===== config.mk =====
export PLATFORM = asap7
export DESIGN_NAME = alu_share_arbiter
export DESIGN_NICKNAME = d
export VERILOG_FILES = /design/src/rtl/alu_share_arbiter.sv
export SDC_FILE = /design/constraint.sdc
export NUM_CORES = 1
export LEC_CHECK = 0
export BUFFER_PORTS_ARGS = -buffer_cell BUFx3_ASAP7_75t_R
export CORE_AREA = 1.5 1.5 19.3 19.5
export CORNER = TC
export DETAILED_ROUTE_END_ITERATION = 16
export DIE_AREA = 0 0 20.8 21
export PLACE_DENSITY = 0.71
export SYNTH_ARGS = -nofsm -noshare
export SYNTH_HDL_FRONTEND = slang
export SYNTH_SLANG_ARGS = --single-unit

===== constraint.sdc =====
# times in ps, capacitances in fF
create_clock -name clk -period 593 [get_ports clk]
set_clock_uncertainty 10 [all_clocks]
set_input_delay 118.6 -clock clk [delete_from_list [all_inputs] [get_ports clk]]
set_output_delay 118.6 -clock clk [all_outputs]
set_load 1 [all_outputs]

===== src/rtl/alu_share_arbiter.sv =====
// Round-robin share of one combinational ALU between two requesters, each with a 1-deep result slot.
// Optional grant/conflict counters when ALU_SHARE_PERF_CNT_EN is defined.
module alu_share_arbiter #(
  parameter int DATA_WIDTH = 64,
  parameter int CTL_WIDTH  = 5
) (
  input  logic                  clk,
  input  logic                  rst,
  input  logic                  req0_valid,
  output logic                  req0_ready,
  input  logic [CTL_WIDTH-1:0]  req0_ctl,
  input  logic [DATA_WIDTH-1:0] req0_da,
  input  logic [DATA_WIDTH-1:0] req0_db,
  output logic                  rsp0_valid,
  input  logic                  rsp0_ready,
  output logic [DATA_WIDTH-1:0] rsp0_dc,
  output logic                  rsp0_zero,
  output logic                  rsp0_ovf,
  input  logic                  req1_valid,
  output logic                  req1_ready,
  input  logic [CTL_WIDTH-1:0]  req1_ctl,
  input  logic [DATA_WIDTH-1:0] req1_da,
  input  logic [DATA_WIDTH-1:0] req1_db,
  output logic                  rsp1_valid,
  input  logic                  rsp1_ready,
  output logic [DATA_WIDTH-1:0] rsp1_dc,
  output logic                  rsp1_zero,
  output logic                  rsp1_ovf,
  output logic [CTL_WIDTH-1:0]  alu_ctl,
  output logic [DATA_WIDTH-1:0] alu_da,
  output logic [DATA_WIDTH-1:0] alu_db,
  input  logic [DATA_WIDTH-1:0] alu_dc,
  input  logic                  alu_zero,
  input  logic                  alu_ovf
`ifdef ALU_SHARE_PERF_CNT_EN
  ,
  output logic [31:0]           perf_grant0,
  output logic [31:0]           perf_grant1,
  output logic [31:0]           perf_conflict
`endif
);

  logic                  elig0, elig1;
  logic                  gnt0, gnt1;
  logic                  last_q, last_d;
  logic                  v0_q, v0_d, v1_q, v1_d;
  logic [DATA_WIDTH-1:0] dc0_q, dc0_d, dc1_q, dc1_d;
  logic                  z0_q, z0_d, z1_q, z1_d;
  logic                  o0_q, o0_d, o1_q, o1_d;

  // last_q = 1 means port 1 was granted most recently
  always_comb begin
    elig0  = req0_valid && (!v0_q || rsp0_ready);
    elig1  = req1_valid && (!v1_q || rsp1_ready);
    gnt0   = elig0 && (!elig1 || last_q);
    gnt1   = elig1 && (!elig0 || !last_q);
    last_d = last_q;
    if (gnt0) last_d = 1'b0;
    else if (gnt1) last_d = 1'b1;
  end

  always_comb begin
    alu_ctl = '0;
    alu_da  = '0;
    alu_db  = '0;
    unique case (1'b1)
      gnt0: begin
        alu_ctl = req0_ctl;
        alu_da  = req0_da;
        alu_db  = req0_db;
      end
      gnt1: begin
        alu_ctl = req1_ctl;
        alu_da  = req1_da;
        alu_db  = req1_db;
      end
      default: ;
    endcase
  end

  always_comb begin
    v0_d  = v0_q;
    dc0_d = dc0_q;
    z0_d  = z0_q;
    o0_d  = o0_q;
    if (gnt0) begin
      v0_d  = 1'b1;
      dc0_d = alu_dc;
      z0_d  = alu_zero;
      o0_d  = alu_ovf;
    end else if (rsp0_ready) begin
      v0_d  = 1'b0;
    end
  end

  always_comb begin
    v1_d  = v1_q;
    dc1_d = dc1_q;
    z1_d  = z1_q;
    o1_d  = o1_q;
    if (gnt1) begin
      v1_d  = 1'b1;
      dc1_d = alu_dc;
      z1_d  = alu_zero;
      o1_d  = alu_ovf;
    end else if (rsp1_ready) begin
      v1_d  = 1'b0;
    end
  end

  always_ff @(posedge clk or posedge rst) begin
    if (rst) begin
      last_q <= 1'b1;
      v0_q   <= 1'b0;
      dc0_q  <= '0;
      z0_q   <= 1'b0;
      o0_q   <= 1'b0;
      v1_q   <= 1'b0;
      dc1_q  <= '0;
      z1_q   <= 1'b0;
      o1_q   <= 1'b0;
    end else begin
      last_q <= last_d;
      v0_q   <= v0_d;
      dc0_q  <= dc0_d;
      z0_q   <= z0_d;
      o0_q   <= o0_d;
      v1_q   <= v1_d;
      dc1_q  <= dc1_d;
      z1_q   <= z1_d;
      o1_q   <= o1_d;
    end
  end

  assign req0_ready = gnt0;
  assign req1_ready = gnt1;
  assign rsp0_valid = v0_q;
  assign rsp0_dc    = dc0_q;
  assign rsp0_zero  = z0_q;
  assign rsp0_ovf   = o0_q;
  assign rsp1_valid = v1_q;
  assign rsp1_dc    = dc1_q;
  assign rsp1_zero  = z1_q;
  assign rsp1_ovf   = o1_q;

`ifdef ALU_SHARE_PERF_CNT_EN
  logic [31:0] pg0_q, pg0_d, pg1_q, pg1_d, pc_q, pc_d;

  // with both valid, at most one can be granted, so every such cycle is a conflict
  always_comb begin
    pg0_d = pg0_q + {31'd0, gnt0};
    pg1_d = pg1_q + {31'd0, gnt1};
    pc_d  = pc_q + {31'd0, req0_valid && req1_valid};
  end

  always_ff @(posedge clk or posedge rst) begin
    if (rst) begin
      pg0_q <= '0;
      pg1_q <= '0;
      pc_q  <= '0;
    end else begin
      pg0_q <= pg0_d;
      pg1_q <= pg1_d;
      pc_q  <= pc_d;
    end
  end

  assign perf_grant0   = pg0_q;
  assign perf_grant1   = pg1_q;
  assign perf_conflict = pc_q;
`endif

endmodule


===== asap7_excerpts/config.mk =====
# From asap7/config.mk (excerpt)
# The design's config.mk overrides what is set with ?=.
export DONT_USE_CELLS          = *x1p*_ASAP7* *xp*_ASAP7*
export DONT_USE_CELLS          += SDF* ICG*
export PLACE_DENSITY ?= 0.60
export MIN_ROUTING_LAYER       ?= M2
export MIN_CLK_ROUTING_LAYER   ?= M4
export MAX_ROUTING_LAYER       ?= M7

===== asap7_excerpts/tech.lef =====
# From asap7/lef/asap7_tech_1x_201209.lef (excerpt)
LAYER M1
  TYPE ROUTING ;
  DIRECTION VERTICAL ;
  PITCH 0.036 ;
  WIDTH 0.018 ;
END M1
LAYER M2
  TYPE ROUTING ;
  DIRECTION HORIZONTAL ;
  WIDTH 0.018 ;
  PITCH 0.045 0.036 ;
END M2
LAYER M3
  TYPE ROUTING ;
  DIRECTION VERTICAL ;
  PITCH 0.036 ;
  WIDTH 0.018 ;
END M3
LAYER M4
  TYPE ROUTING ;
  DIRECTION HORIZONTAL ;
  PITCH 0.048 ;
  WIDTH 0.024 ;
END M4
LAYER M5
  TYPE ROUTING ;
  DIRECTION VERTICAL ;
  PITCH 0.048 ;
  WIDTH 0.024 ;
END M5
LAYER M6
  TYPE ROUTING ;
  DIRECTION HORIZONTAL ;
  PITCH 0.064 ;
  WIDTH 0.032 ;
END M6
LAYER M7
  TYPE ROUTING ;
  DIRECTION VERTICAL ;
  PITCH 0.064 ;
  WIDTH 0.032 ;
  TYPE ROUTING ;
  DIRECTION VERTICAL ;
END M7
# From asap7/lef/asap7sc7p5t_28_R_1x_220121a.lef (excerpt)
SITE asap7sc7p5t
  CLASS CORE ;
  SIZE 0.054 BY 0.270 ;
END asap7sc7p5t

===== asap7_excerpts/setRC.tcl =====
# From asap7/setRC.tcl (excerpt)
# kohm/um and fF/um, for estimates until the routed wires are extracted.
set_layer_rc -layer M2 -resistance 4.62311E-02 -capacitance 1.84542E-01
set_layer_rc -layer M3 -resistance 3.63251E-02 -capacitance 1.53955E-01
set_layer_rc -layer M4 -resistance 2.03083E-02 -capacitance 1.89434E-01
set_layer_rc -layer M5 -resistance 1.93005E-02 -capacitance 1.71593E-01
set_layer_rc -layer M6 -resistance 1.18619E-02 -capacitance 1.76146E-01
set_layer_rc -layer M7 -resistance 1.25311E-02 -capacitance 1.47030E-01
set_wire_rc -signal -resistance 3.23151E-02 -capacitance 1.73323E-01
set_wire_rc -clock -resistance 5.13971E-02 -capacitance 1.44549E-01

===== asap7_excerpts/cells.lib =====
/* Excerpt of the cell library that the flow read, with its values unchanged. Cells: for some kinds
   of gate, the type with the most instances after synthesis of run 1. It also covers part of the
   worst setup path after layout of run 1. Delay tables are given for some arcs of that path. Of an
   arc's conditions, only those that set its delay on the path are kept. Units and nominal
   conditions, the same in each file, are given once. Everything else is left out. */
/* asap7/lib/NLDM/asap7sc7p5t_AO_RVT_TT_nldm_211120.lib.gz */
library (asap7sc7p5t_AO_RVT_TT_nldm_211120) {
  delay_model : table_lookup;
  capacitive_load_unit (1,ff);
  leakage_power_unit : "1pW";
  time_unit : "1ps";
  voltage_unit : "1V";
  nom_temperature : 25;
  nom_voltage : 0.7;
  operating_conditions (PVT_0P7V_25C) {
    process : 1;
    temperature : 25;
    voltage : 0.7;
  }
  cell (AO22x1_ASAP7_75t_R) {
    area : 0.13122;
    leakage_power () {
      value : 109.675;
    }
    pin (Y) {
      direction : output;
      function : "(A1 * A2) + (B1 * B2)";
    }
    pin (A1) {
      direction : input;
      capacitance : 0.373286;
    }
    pin (A2) {
      direction : input;
      capacitance : 0.408576;
    }
    pin (B1) {
      direction : input;
      capacitance : 0.396932;
    }
    pin (B2) {
      direction : input;
      capacitance : 0.423442;
    }
  }
}
/* asap7/lib/NLDM/asap7sc7p5t_INVBUF_RVT_TT_nldm_220122.lib.gz */
library (asap7sc7p5t_INVBUF_RVT_TT_nldm_211120) {
  cell (INVx1_ASAP7_75t_R) {
    area : 0.04374;
    leakage_power () {
      value : 51.1588;
    }
    pin (Y) {
      direction : output;
      function : "!A";
    }
    pin (A) {
      direction : input;
      capacitance : 0.619928;
    }
  }
}
/* asap7/lib/NLDM/asap7sc7p5t_OA_RVT_TT_nldm_211120.lib.gz */
library (asap7sc7p5t_OA_RVT_TT_nldm_211120) {
  lu_table_template (delay_template_7x7_x1) {
    variable_1 : input_net_transition;
    variable_2 : total_output_net_capacitance;
  }
  cell (OA211x2_ASAP7_75t_R) {
    area : 0.11664;
    pin (Y) {
      direction : output;
      function : "(A1 * B * C) + (A2 * B * C)";
      timing () {
        related_pin : "C";
        timing_sense : positive_unate;
        timing_type : combinational;
        when : "(A1 * A2 * B)";
        cell_fall (delay_template_7x7_x1) {
          index_1 ("5, 10, 20, 40, 80, 160, 320");
          index_2 ("1.44, 2.88, 5.76, 11.52, 23.04, 46.08, 92.16");
          values ( \
            "37.0058, 41.0607, 47.5157, 58.1901, 77.7215, 115.512, 190.652", \
            "38.6479, 42.7264, 49.1665, 59.8445, 79.4002, 117.215, 192.336", \
            "42.104, 46.1781, 52.5883, 63.3702, 82.926, 120.724, 195.861", \
            "49.774, 53.8421, 60.2916, 71.0875, 90.6308, 128.458, 203.58", \
            "64.0913, 68.2256, 74.6866, 85.4773, 104.973, 142.811, 217.838", \
            "86.499, 91.0953, 98.195, 109.334, 129.061, 166.855, 241.953", \
            "118.42, 123.889, 131.769, 143.737, 163.894, 201.632, 276.585" \
          );
        }
      }
    }
    pin (A1) {
      direction : input;
      capacitance : 0.488092;
    }
    pin (A2) {
      direction : input;
      capacitance : 0.516908;
    }
    pin (B) {
      direction : input;
      capacitance : 0.393812;
    }
    pin (C) {
      direction : input;
      capacitance : 0.404454;
    }
  }
}
/* asap7/lib/NLDM/asap7sc7p5t_SEQ_RVT_TT_nldm_220123.lib */
library (asap7sc7p5t_SEQ_RVT_TT_nldm_220123) {
  lu_table_template (delay_template_7x7) {
    variable_1 : input_net_transition;
    variable_2 : total_output_net_capacitance;
  }
  cell (DFFASRHQNx1_ASAP7_75t_R) {
    area : 0.37908;
    leakage_power () {
      value : 288.555;
    }
    pin (QN) {
      direction : output;
      function : "IQN";
      timing () {
        related_pin : "CLK";
        timing_sense : non_unate;
        timing_type : rising_edge;
        cell_fall (delay_template_7x7) {
          index_1 ("5, 10, 20, 40, 80, 160, 320");
          index_2 ("0.72, 1.44, 2.88, 5.76, 11.52, 23.04, 46.08");
          values ( \
            "52.3163, 58.133, 67.2161, 80.6453, 102.26, 141.037, 216.121", \
            "54.0278, 59.8579, 68.9454, 82.3745, 103.994, 142.767, 217.848", \
            "57.3852, 63.2169, 72.3062, 85.7377, 107.359, 146.133, 221.215", \
            "63.0432, 68.8819, 77.9739, 91.4094, 113.046, 151.79, 226.828", \
            "71.2421, 77.1001, 86.1947, 99.6339, 121.274, 160.028, 235.072", \
            "82.509, 88.3227, 97.4044, 110.844, 132.466, 171.227, 246.26", \
            "97.6352, 103.419, 112.47, 125.896, 147.549, 186.348, 261.403" \
          );
        }
      }
    }
    pin (CLK) {
      direction : input;
      capacitance : 0.462899;
    }
    pin (D) {
      direction : input;
      capacitance : 0.561679;
    }
    pin (RESETN) {
      direction : input;
      capacitance : 0.73979;
    }
    pin (SETN) {
      direction : input;
      capacitance : 1.07945;
    }
    ff (IQN,IQNN) {
      clear : "!SETN";
      clocked_on : "CLK";
      next_state : "!D";
      preset : "!RESETN";
    }
  }
}

# Use of the excerpt's cells after synthesis of run 1
[synth_cells_by_type] cell="INVx1" n=137 area_um2=5.992
[synth_cells_by_type] cell="DFFASRHQNx1" n=135 area_um2=51.176
[synth_cells_by_type] cell="AO22x1" n=73 area_um2=9.579
[synth_cells_by_type] cell="OA211x2" n=67 area_um2=7.815
[synth_cells_by_type] cell="types not in the excerpt (10)" n=345 area_um2=33.724
[synth_cells_by_type] cell="total" n=757 area_um2=108.286

# Cell delays on the worst setup path of the routed design of run 1
# Loads are pin plus wire capacitance. Wire resistance can move a delay away from a plain table lookup.
[layout_path_start] path_type="register to output" launch_clk_at_ps=82.7
[layout_arcs] cell="DFFASRHQNx1" pins="CLK->QN" edge_in_out="rise->fall" wire_delay_in_ps=0.0 in_slew_ps=15.0 fanout=4 load_cap_fF=3.74 cell_delay_ps=74.5 t_out_ps=157.2
[layout_arcs] cell="OA211x2" pins="C->Y" edge_in_out="fall->fall" wire_delay_in_ps=0.3 in_slew_ps=45.0 fanout=2 load_cap_fF=2.66 cell_delay_ps=54.9 t_out_ps=212.4
[layout_arcs] cell="NOR2x1" pins="A->Y" edge_in_out="fall->rise" wire_delay_in_ps=0.4 in_slew_ps=20.0 fanout=1 load_cap_fF=1.22 cell_delay_ps=15.7 t_out_ps=228.5
[layout_arcs] cell="BUFx10" pins="A->Y" edge_in_out="rise->rise" wire_delay_in_ps=0.0 in_slew_ps=20.7 fanout=42 load_cap_fF=34.98 cell_delay_ps=33.5 t_out_ps=262.1
[layout_arcs] cell="BUFx24" pins="A->Y" edge_in_out="rise->rise" wire_delay_in_ps=11.8 in_slew_ps=55.4 fanout=127 load_cap_fF=78.79 cell_delay_ps=40.9 t_out_ps=314.8
[layout_arcs] cell="AO22x1" pins="A2->Y" edge_in_out="rise->rise" wire_delay_in_ps=77.5 in_slew_ps=244.6 fanout=1 load_cap_fF=0.85 cell_delay_ps=57.7 t_out_ps=450.0
[layout_arcs] cell="BUFx3" pins="A->Y" edge_in_out="rise->rise" wire_delay_in_ps=0.1 in_slew_ps=18.9 fanout=1 load_cap_fF=1.73 cell_delay_ps=20.4 t_out_ps=470.5
[layout_path_end] t_arrival_ps=470.7 t_required_ps=464.4 setup_slack_ps=-6.3

==> impl_metrics.json, run 1 <==
{
  "critPathTopFamily": "compound AO/OA/AOI/OAI gates",
  "die_width_um": 20.8,
  "fin_area_um2": 172,
  "path_clk_slew_ps": 16,
  "netlist_instances": 757,
  "hold_violations": 0,
  "synth_top_area_cell": "DFFASRHQNx1",
  "grt-ovfl-total": 0,
  "final_max_slew_viol_count": 0,
  "cts_tree": "done",
  "slowest_stage": "DFFASRHQNx1",
  "synthToLayoutAreaGrowth_pct": 58.9,
  "first_pass_iters": 4,
  "netlist-cell-type-count": 14,
  "std_cell_rows": 66,
  "cts_setup_buffers": 0,
  "ys_ff_latch": 135,
  "pin_count": 607,
  "drt_iter0_markers": 312,
  "die_area_um2": 437,
  "synthTopCellsByArea": "DFFASRHQNx1 (47%), AO22x1 (8.8%), AO22x2 (8.1%)",
  "finalSetupViolCount": 26,
  "htree_num_levels": 4,
  "coreArea_um2": 317,
  "timing.fmax_mhz": 1670,
  "cts_hold_buffers": 0,
  "drive_above_1_share": 0.578,
  "fin_crit_ps": 599,
  "grt_pass1_vias": 10228,
  "setup_ws_ps": -6.33,
  "synthArstFlopShare": 1.00,
  "syn_avg_cell_area_um2": 0.143,
  "p_leak_nw": 139,
  "final_antenna_net_count": 0,
  "period_share": 1.01,
  "final_net_count": 1788,
  "power_per_cell_area_nw_per_um2": 6580,
  "synthFlopType": "DFFASRHQNx1",
  "rsz0062_at_grt": "no",
  "initial_utilization": 0.342,
  "status": "complete, but fails checks",
  "clockRootBuffer": "BUFx4",
  "yosys_warnings": 1,
  "die_y_um": 21,
  "vdd_drop_max_mv": 2.41,
  "hold_class": "primary input to register",
  "grt_max_degree": 169,
  "violations": "setup timing",
  "critPathCaptureType": "output pin",
  "crit_chain": "OA211x2, NOR2x1, BUFx10, BUFx24, AO22x1, BUFx3",
  "drc": 0,
  "clk_path_buf_depth": 2,
  "yosysTopAreaCellShare": 0.473,
  "portBuffers": 606,
  "cts.sinks": 135,
  "yosysMostFrequentCell": "INVx1",
  "clkLatencyLatePin_ps": 83,
  "wire_per_inst_um": 3.38,
  "drv_cap": 0,
  "synth_seq_area_share": 0.473,
  "startpoint_type": "register",
  "path_max_fanout": 127,
  "numCtsBuffers": 17,
  "wirelength_um": 5390,
  "syn_area_um2": 108,
  "crit_type": "register to output pin",
  "gp_routability_congestion": 0.671,
  "path_buf_inv": 3,
  "yosys-top-cells-count": "INVx1 (137), DFFASRHQNx1 (135), AO22x1 (73)",
  "grt_pass1_wl_um": 7270,
  "crit_arrival_ps": 471,
  "num_antenna_cells": 0,
  "worst_pin_slew_ps": 247,
  "postPlaceCellArea_um2": 166,
  "slew_headroom": 0.229,
  "finalSetupTns_ps": -98.8,
  "track_usage": 0.142,
  "hpwlAfterDp_um": 4320,
  "ctsResizeCount": 0,
  "vias": 11684,
  "utilization": 0.543,
  "finalPower_mw": 1.13,
  "viasPerCell": 7.33,
  "crit_path_max_incr_delay_ps": 75,
  "cp.required_ps": 464
}
[path summary, 6_finish.rpt]
path | start | to | slack (ps) | cells after the start
worst max-delay path | last_q$_DFFE_PP1P_ | alu_db[8] | -6 | 6
worst min-delay path | rsp1_ready | rsp1_valid$_DFFE_PP0P_ | 35 | 2
worst max register to register | last_q$_DFFE_PP1P_ | rsp0_dc[45]$_DFFE_PP0P_ | 202 | 5
worst min register to register | rsp1_valid$_DFFE_PP0P_ | rsp1_valid$_DFFE_PP0P_ | 58 | 1
max in group asynchronous | rst | rsp1_dc[25]$_DFFE_PP0P_ | 378 | 3
min in group asynchronous | rst | rsp1_dc[61]$_DFFE_PP0P_ | 47 | 2
[sequential cells by signal (all words and copies together), names as in the netlist]
| name | cells |
|---|---|
| last_q | 1 |
| rsp0_dc | 64 |
| rsp0_ovf | 1 |
| rsp0_valid | 1 |
| rsp0_zero | 1 |
| rsp1_dc | 64 |
| rsp1_ovf | 1 |
| rsp1_valid | 1 |
| rsp1_zero | 1 |
[metrics by stage]
| step | worst slack, ps | instances | hold WS, ps |
|---|---|---|---|
| 6_report | -6.33 | 1595 | 34.7 |
| 5_1_grt | 11.5 | 1595 | 29.4 |
| 4_1_cts | 69.6 | 1594 | 30.7 |
| 3_5_place_dp | 116 | 1562 | 57.2 |
| 3_3_place_gp | 109 | 1562 | 55.4 |
| 2_1_floorplan | 190 | 891 | 50.4 |
[worst register-to-register path, stage delays in order (launching register included)]
cell and delay [ps]:
DFFASRHQNx1 75, OA211x2 55, NOR2x1 16, BUFx10 34, BUFx24 53, OA21x2 129
[cells by family after synthesis]
| group | Yosys count | share of synthesized area |
|---|---|---|
| buffers and inverters | 216 | 0.110 |
| other | 1 | 0.000404 |
| DFF | 135 | 0.473 |
| and+or+nand+nor | 67 | 0.0541 |
| AOI/OAI and AO/OA | 338 | 0.363 |
[layout by cell type (no fill, tap or decap)]
cell type / Yosys / final
AO21x1: 68 / 68
AO22x1: 73 / 73
AO22x2: 60 / 60
BUFx10: 0 / 19
BUFx2: 65 / 1
BUFx24: 0 / 1
BUFx3: 13 / 613
BUFx4: 0 / 1
BUFx6f: 0 / 3
CKINVDCx5p33: 0 / 1
DFFASRHQNx1: 135 / 135
INVx1: 137 / 136
INVx3: 0 / 4
INVx4: 0 / 4
INVx5: 0 / 4
INVx6: 0 / 1
NOR2x1: 1 / 1
OA211x2: 67 / 67
OA21x2: 67 / 67
OAI21x1: 3 / 3
OR3x1: 66 / 66
TIEHIx1: 1 / 135
[area by class of cell]
type                    count  area (um2)
flip-flops and latches    135        51.2
repair buffers            618        54.7
well taps                 132        3.85
clock buffers              20        3.85
inverters                 138        6.11
multi-input cells         405        45.1
clock inverters            12        1.33
tie cells                 135        5.90
fillers                  1663         145
[power breakdown]
part / internal, mW / switching, mW
logic: 0.282 / 0.229
clock network: 0.144 / 0.122
registers: 0.333 / 0.0213
[layer usage]
metal / global-route usage / vias up / wire length (um)
M7: 0 / - / 0
M6: 0 / 0 / 4
M1: - / 3920 / -
M3: 0.233 / 1410 / 2050
M5: 0.0764 / 8 / 542
M2: 0.270 / 6004 / 1580
M4: 0.134 / 342 / 1220
Note: power is estimated with default switching activity, not from simulation.
==> run 2: changes to the inputs <==
BUFFER_PORTS_ARGS = -buffer_cell BUFx2_ASAP7_75t_R   (was -buffer_cell BUFx3_ASAP7_75t_R)
==> run 2 against run 1 <==
Against the previous run: the run now ends clean; wire length shrank 0.61%; total power shrank 5.1%; largest power group unchanged; cell area shrank 4.4%; cell count grew 0.56%; first-iteration DRC count grew 0.32%; clock power shrank 2%; worst setup slack gained 69 ps; combinational power shrank 10%; sequential power is essentially flat; hold slack gained 3.3 ps.
==> impl_metrics.json, run 2 (synthesized netlist as in run 1, its figures left out) <==
{
  "regArea_um2": 51.2,
  "path_clk_slew_ps": 17,
  "track_usage": 0.140,
  "clkLatencyLatePin_ps": 84,
  "wirelength_um": 5360,
  "clockRootBuffer": "BUFx4",
  "whs_endpoint": "rsp1_valid$_DFFE_PP0P_",
  "htree_num_levels": 4,
  "utilization": 0.520,
  "grt-ovfl-total": 0,
  "fill_cells": 1701,
  "drv_cap": 0,
  "worst_pin_slew_ps": 218,
  "multi_input_area_um2": 45.1,
  "clk_path_buf_depth": 2,
  "slew_headroom": 0.319,
  "final_net_count": 1797,
  "grt_pass1_wl_um": 7220,
  "critPathTopFamily": "buffers and inverters",
  "rsz0062_at_grt": "no",
  "wire_per_inst_um": 3.34,
  "p_leak_nw": 117,
  "finalSetupTns_ps": 0,
  "fin_crit_ps": 530,
  "routed-wl-m4_um": 1190,
  "grt_max_degree": 95,
  "finalSetupViolCount": 0,
  "hold_violations": 0,
  "synthToLayoutAreaGrowth_pct": 51.9,
  "final_common_cell": "BUFx2",
  "drt_iter0_markers": 313,
  "initial_utilization": 0.342,
  "hpwlAfterDp_um": 4360,
  "power_per_cell_area_nw_per_um2": 6530,
  "die_width_um": 20.8,
  "final_antenna_net_count": 0,
  "cts.sinks": 135,
  "die_y_um": 21,
  "cts_tree": "done",
  "vias": 11879,
  "timing.fmax_mhz": 1890,
  "first_pass_iters": 4,
  "vdd_drop_max_mv": 2.14,
  "portBuffers": 606,
  "crit_chain": "OAI21x1, NOR2x1, BUFx6f, BUFx3, AO22x1, BUFx2",
  "cts_hold_buffers": 0,
  "num_antenna_cells": 0,
  "drt-m2-wl_um": 1560,
  "dp_slack_ps": 88.0,
  "status": "completed",
  "reg2regPathDepth": 4,
  "layout_common_cells": "BUFx2 (607), INVx1 (136), DFFASRHQNx1 (135), TIEHIx1 (135), AO22x1 (73)",
  "gp_routability_congestion": 0.668,
  "min_from": "rsp1_ready",
  "holdPathStages": 2,
  "std_cell_rows": 66,
  "dr_wl_m3_um": 2100,
  "drc": 0,
  "coreArea_um2": 317,
  "fin_area_um2": 164,
  "die_area_um2": 437,
  "cp.required_ps": 464,
  "critPathCaptureType": "output pin",
  "grt_pass1_vias": 10342,
  "setup_ws_ps": 62.6,
  "fin_cells": 1604,
  "cts_setup_buffers": 0,
  "ctsResizeCount": 0,
  "numCtsBuffers": 17,
  "r2r_setup_slack_ps": 263,
  "path_buf_inv": 3,
  "reg2reg_to": "rsp1_dc[38]$_DFFE_PP0P_",
  "hold_class": "primary input to register",
  "postPlaceCellArea_um2": 159,
  "crit_arrival_ps": 402,
  "path_max_fanout": 22,
  "pin_count": 607,
  "holdWs_ps": 38.0,
  "r2r-start": "rsp1_valid$_DFFE_PP0P_",
  "slowest_stage": "DFFASRHQNx1",
  "final_max_slew_viol_count": 0,
  "period_share": 0.894,
  "crit_type": "register to output pin",
  "dpl.cell_count": 1572,
  "crit_path_max_incr_delay_ps": 65,
  "viasPerCell": 7.41,
  "startpoint_type": "register",
  "finalPower_mw": 1.07,
  "drive_above_1_share": 0.581
}
[run 2: cell types whose count changed in the layout (fill, tap and decap cells not counted), sizes merged]
cell	delta
INV	-2
CKINVDC	+4
BUF	+7
[run 2: layout make-up]
| type | instances | share of cell area |
|---|---|---|
| tap | 132 | 0.0234 |
| tie | 135 | 0.0359 |
| sequential | 135 | 0.311 |
| timing repair buffer | 627 | 0.282 |
| clock inverter | 14 | 0.0149 |
| inverter | 138 | 0.0371 |
| clock buffer | 18 | 0.0209 |
| multi-input combinational | 405 | 0.274 |
[run 2: layer usage]
layer / share of wire / track usage / vias to the layer above
M3: 0.39 / 0.237 / 1420
M6: 0 / 0 / 0
M4: 0.22 / 0.134 / 365
M5: 0.096 / 0.0701 / 8
M2: 0.29 / 0.262 / 6148
M7: 0 / 0 / -
M1: - / - / 3938
[run 2: worst max path at each step]
| stage | depth (start not counted) | slack [ps] | from | endpoint |
|---|---|---|---|---|
| 2_1_floorplan | 6 | 190 | req0_valid | alu_da[0] |
| 3_3_place_gp | 7 | 93 | rsp0_ready | alu_db[53] |
| 3_5_place_dp | 7 | 88 | rsp0_ready | alu_db[53] |
| 4_1_cts | 6 | 65 | rsp0_valid$_DFFE_PP0P_ | alu_db[53] |
| 5_1_grt | 6 | 43 | rsp0_valid$_DFFE_PP0P_ | alu_db[53] |
| 6_report | 6 | 63 | rsp0_valid$_DFFE_PP0P_ | alu_db[53] |
[run 2: where the power goes]
part | switching, mW | internal, mW
logic | 0.227 | 0.231
clock network | 0.129 | 0.133
registers | 0.0208 | 0.333
total | 0.376 | 0.697
==> run 3: changes to the inputs <==
CORE_AREA = 1.5 1.5 19.1 19.3   (was 1.5 1.5 19.3 19.5)
CTS_BUF_LIST = BUFx4_ASAP7_75t_R   (was unset)
DIE_AREA = 0 0 20.6 20.8   (was 0 0 20.8 21)
PLACE_DENSITY = 0.72   (was 0.71)
==> run 3 against run 2 <==
Against the previous run: die area is 1.9% lower; total power decreased by 7.4%; maximum frequency decreased by 6.8%; largest power group unchanged; cell count is 0.62% lower.
==> impl_metrics.json, run 3 (synthesized netlist as in run 1, its figures left out) <==
{
  "slowest_stage": "DFFASRHQNx1",
  "path_buf_inv": 3,
  "finalSetupTns_ps": 0,
  "timing.fmax_mhz": 1760,
  "pin_count": 607,
  "gp_routability_congestion": 0.697,
  "drv_cap": 0,
  "grt_pass1_vias": 10224,
  "clockRootBuffer": "BUFx4",
  "finalPower_uw": 994,
  "utilization": 0.525,
  "final_common_cell": "BUFx2",
  "final_net_count": 1789,
  "grt_max_degree": 133,
  "hpwlAfterDp_um": 4060,
  "final_max_slew_viol_count": 0,
  "synthToLayoutAreaGrowth_pct": 49.3,
  "grt-ovfl-total": 0,
  "track_usage": 0.137,
  "fin_crit_ps": 569,
  "initial_utilization": 0.352,
  "period_share": 0.960,
  "ctsResizeCount": 0,
  "crit_arrival_ps": 441,
  "fin_cells": 1594,
  "slew_headroom": 0.0471,
  "p_clk_frac": 0.188,
  "num_antenna_cells": 0,
  "finalSetupViolCount": 0,
  "status": "completed",
  "regArea_um2": 51.2,
  "viasPerCell": 7.20,
  "path_max_fanout": 132,
  "coreArea_um2": 308,
  "r2r_setup_slack_ps": 279,
  "std_cell_rows": 65,
  "p_leak_nw": 113,
  "wirelength_um": 5080,
  "crit_type": "register to output pin",
  "die_y_um": 20.8,
  "cts.sinks": 135,
  "intPower_uw": 629,
  "cp.required_ps": 464,
  "critPathCaptureType": "output pin",
  "grt_pass1_wl_um": 7020,
  "first_pass_iters": 4,
  "cts_setup_buffers": 0,
  "comb_power_share": 0.458,
  "power_switching_uw": 365,
  "die_area_um2": 428,
  "crit_chain": "OA21x2, OAI21x1, INVx3, BUFx6f, AO22x1, BUFx2",
  "drive_above_1_share": 0.579,
  "fill_cells": 1707,
  "multi_input_area_um2": 45.1,
  "worst_pin_slew_ps": 305,
  "path_clk_slew_ps": 26,
  "cts_hold_buffers": 0,
  "clkLatencyLatePin_ps": 77,
  "portBuffers": 606,
  "dpl.cell_count": 1560,
  "drt_iter0_markers": 347,
  "hold_violations": 0,
  "switching_share": 0.367,
  "numCtsBuffers": 17,
  "crit_path_max_incr_delay_ps": 77,
  "htree_num_levels": 4,
  "startpoint_type": "register",
  "critPathTopFamily": "compound AO/OA/AOI/OAI gates",
  "vias": 11473,
  "drc": 0,
  "p_seq_frac": 0.354,
  "vdd_drop_max_mv": 2.22,
  "clk_path_buf_depth": 2,
  "final_antenna_net_count": 0,
  "cts_tree": "done",
  "die_width_um": 20.6,
  "power_per_cell_area_nw_per_um2": 6150,
  "rsz0062_at_grt": "no",
  "layout_common_cells": "BUFx2 (606), INVx1 (136), DFFASRHQNx1 (135), TIEHIx1 (135), AO22x1 (73)",
  "hold_class": "primary input to register",
  "wire_per_inst_um": 3.19
}
-- run 3: cell types whose count changed in the layout (fill, tap and decap cells not counted), moves of 2 or more --
cell          delta
BUFx4           +16
BUFx10          -14
BUFx3            -5
BUFx6f           -5
INVx6            +3
CKINVDCx5p33     -2
INVx2            +2
INVx3            -2
-- run 3: power groups by stage --
| stage | registers (mW) | logic (mW) | clock network (mW) |
|---|---|---|---|
| final | 0.352 | 0.456 | 0.186 |
| after global routing | 0.355 | 0.478 | 0.195 |
| after CTS | 0.354 | 0.452 | 0.187 |
| after detailed placement | 0.362 | 0.449 | 0 |
| after global placement | 0.361 | 0.448 | 0 |
| after floorplan | 0.358 | 0.262 | 0 |
-- run 3: worst paths after layout --
check | startpoint | endpoint | cells after the start
setup / recovery | rsp1_valid$_DFFE_PP0P_ | alu_db[63] | 6
hold / removal | rsp1_ready | rsp1_valid$_DFFE_PP0P_ | 2
setup reg to reg | last_q$_DFFE_PP1P_ | rsp0_dc[41]$_DFFE_PP0P_ | 4
hold reg to reg | rsp1_valid$_DFFE_PP0P_ | rsp1_valid$_DFFE_PP0P_ | 1
max in group asynchronous | rst | rsp0_dc[22]$_DFFE_PP0P_ | 3
min in group asynchronous | rst | rsp0_valid$_DFFE_PP0P_ | 2
-- run 3: layout make-up --
cell class / instances / area share
inverters: 138 / 0.0378
clock inverters: 15 / 0.0132
flip-flops and latches: 135 / 0.317
multi-input cells: 405 / 0.279
repair buffers: 619 / 0.282
tie cells: 135 / 0.0365
clock buffers: 17 / 0.0107
well taps: 130 / 0.0235
-- run 3: routing by layer --
metal | share of wire | routed length [um] | track usage
M6 | 0.00039 | 2 | 0
M2 | 0.28 | 1450 | 0.248
M7 | 0 | 0 | 0
M3 | 0.41 | 2080 | 0.242
M4 | 0.20 | 1040 | 0.118
M5 | 0.10 | 508 | 0.0761
-- run 3: per-stage QoR --
step	area, um2	hold slack (ps)	setup slack (ps)
2_1_floorplan	114	50.4	190
3_3_place_gp	158	55.7	101
3_5_place_dp	158	56.1	94.6
4_1_cts	161	39.2	32.9
5_1_grt	162	35.2	25.6
6_report	162	41.4	23.8
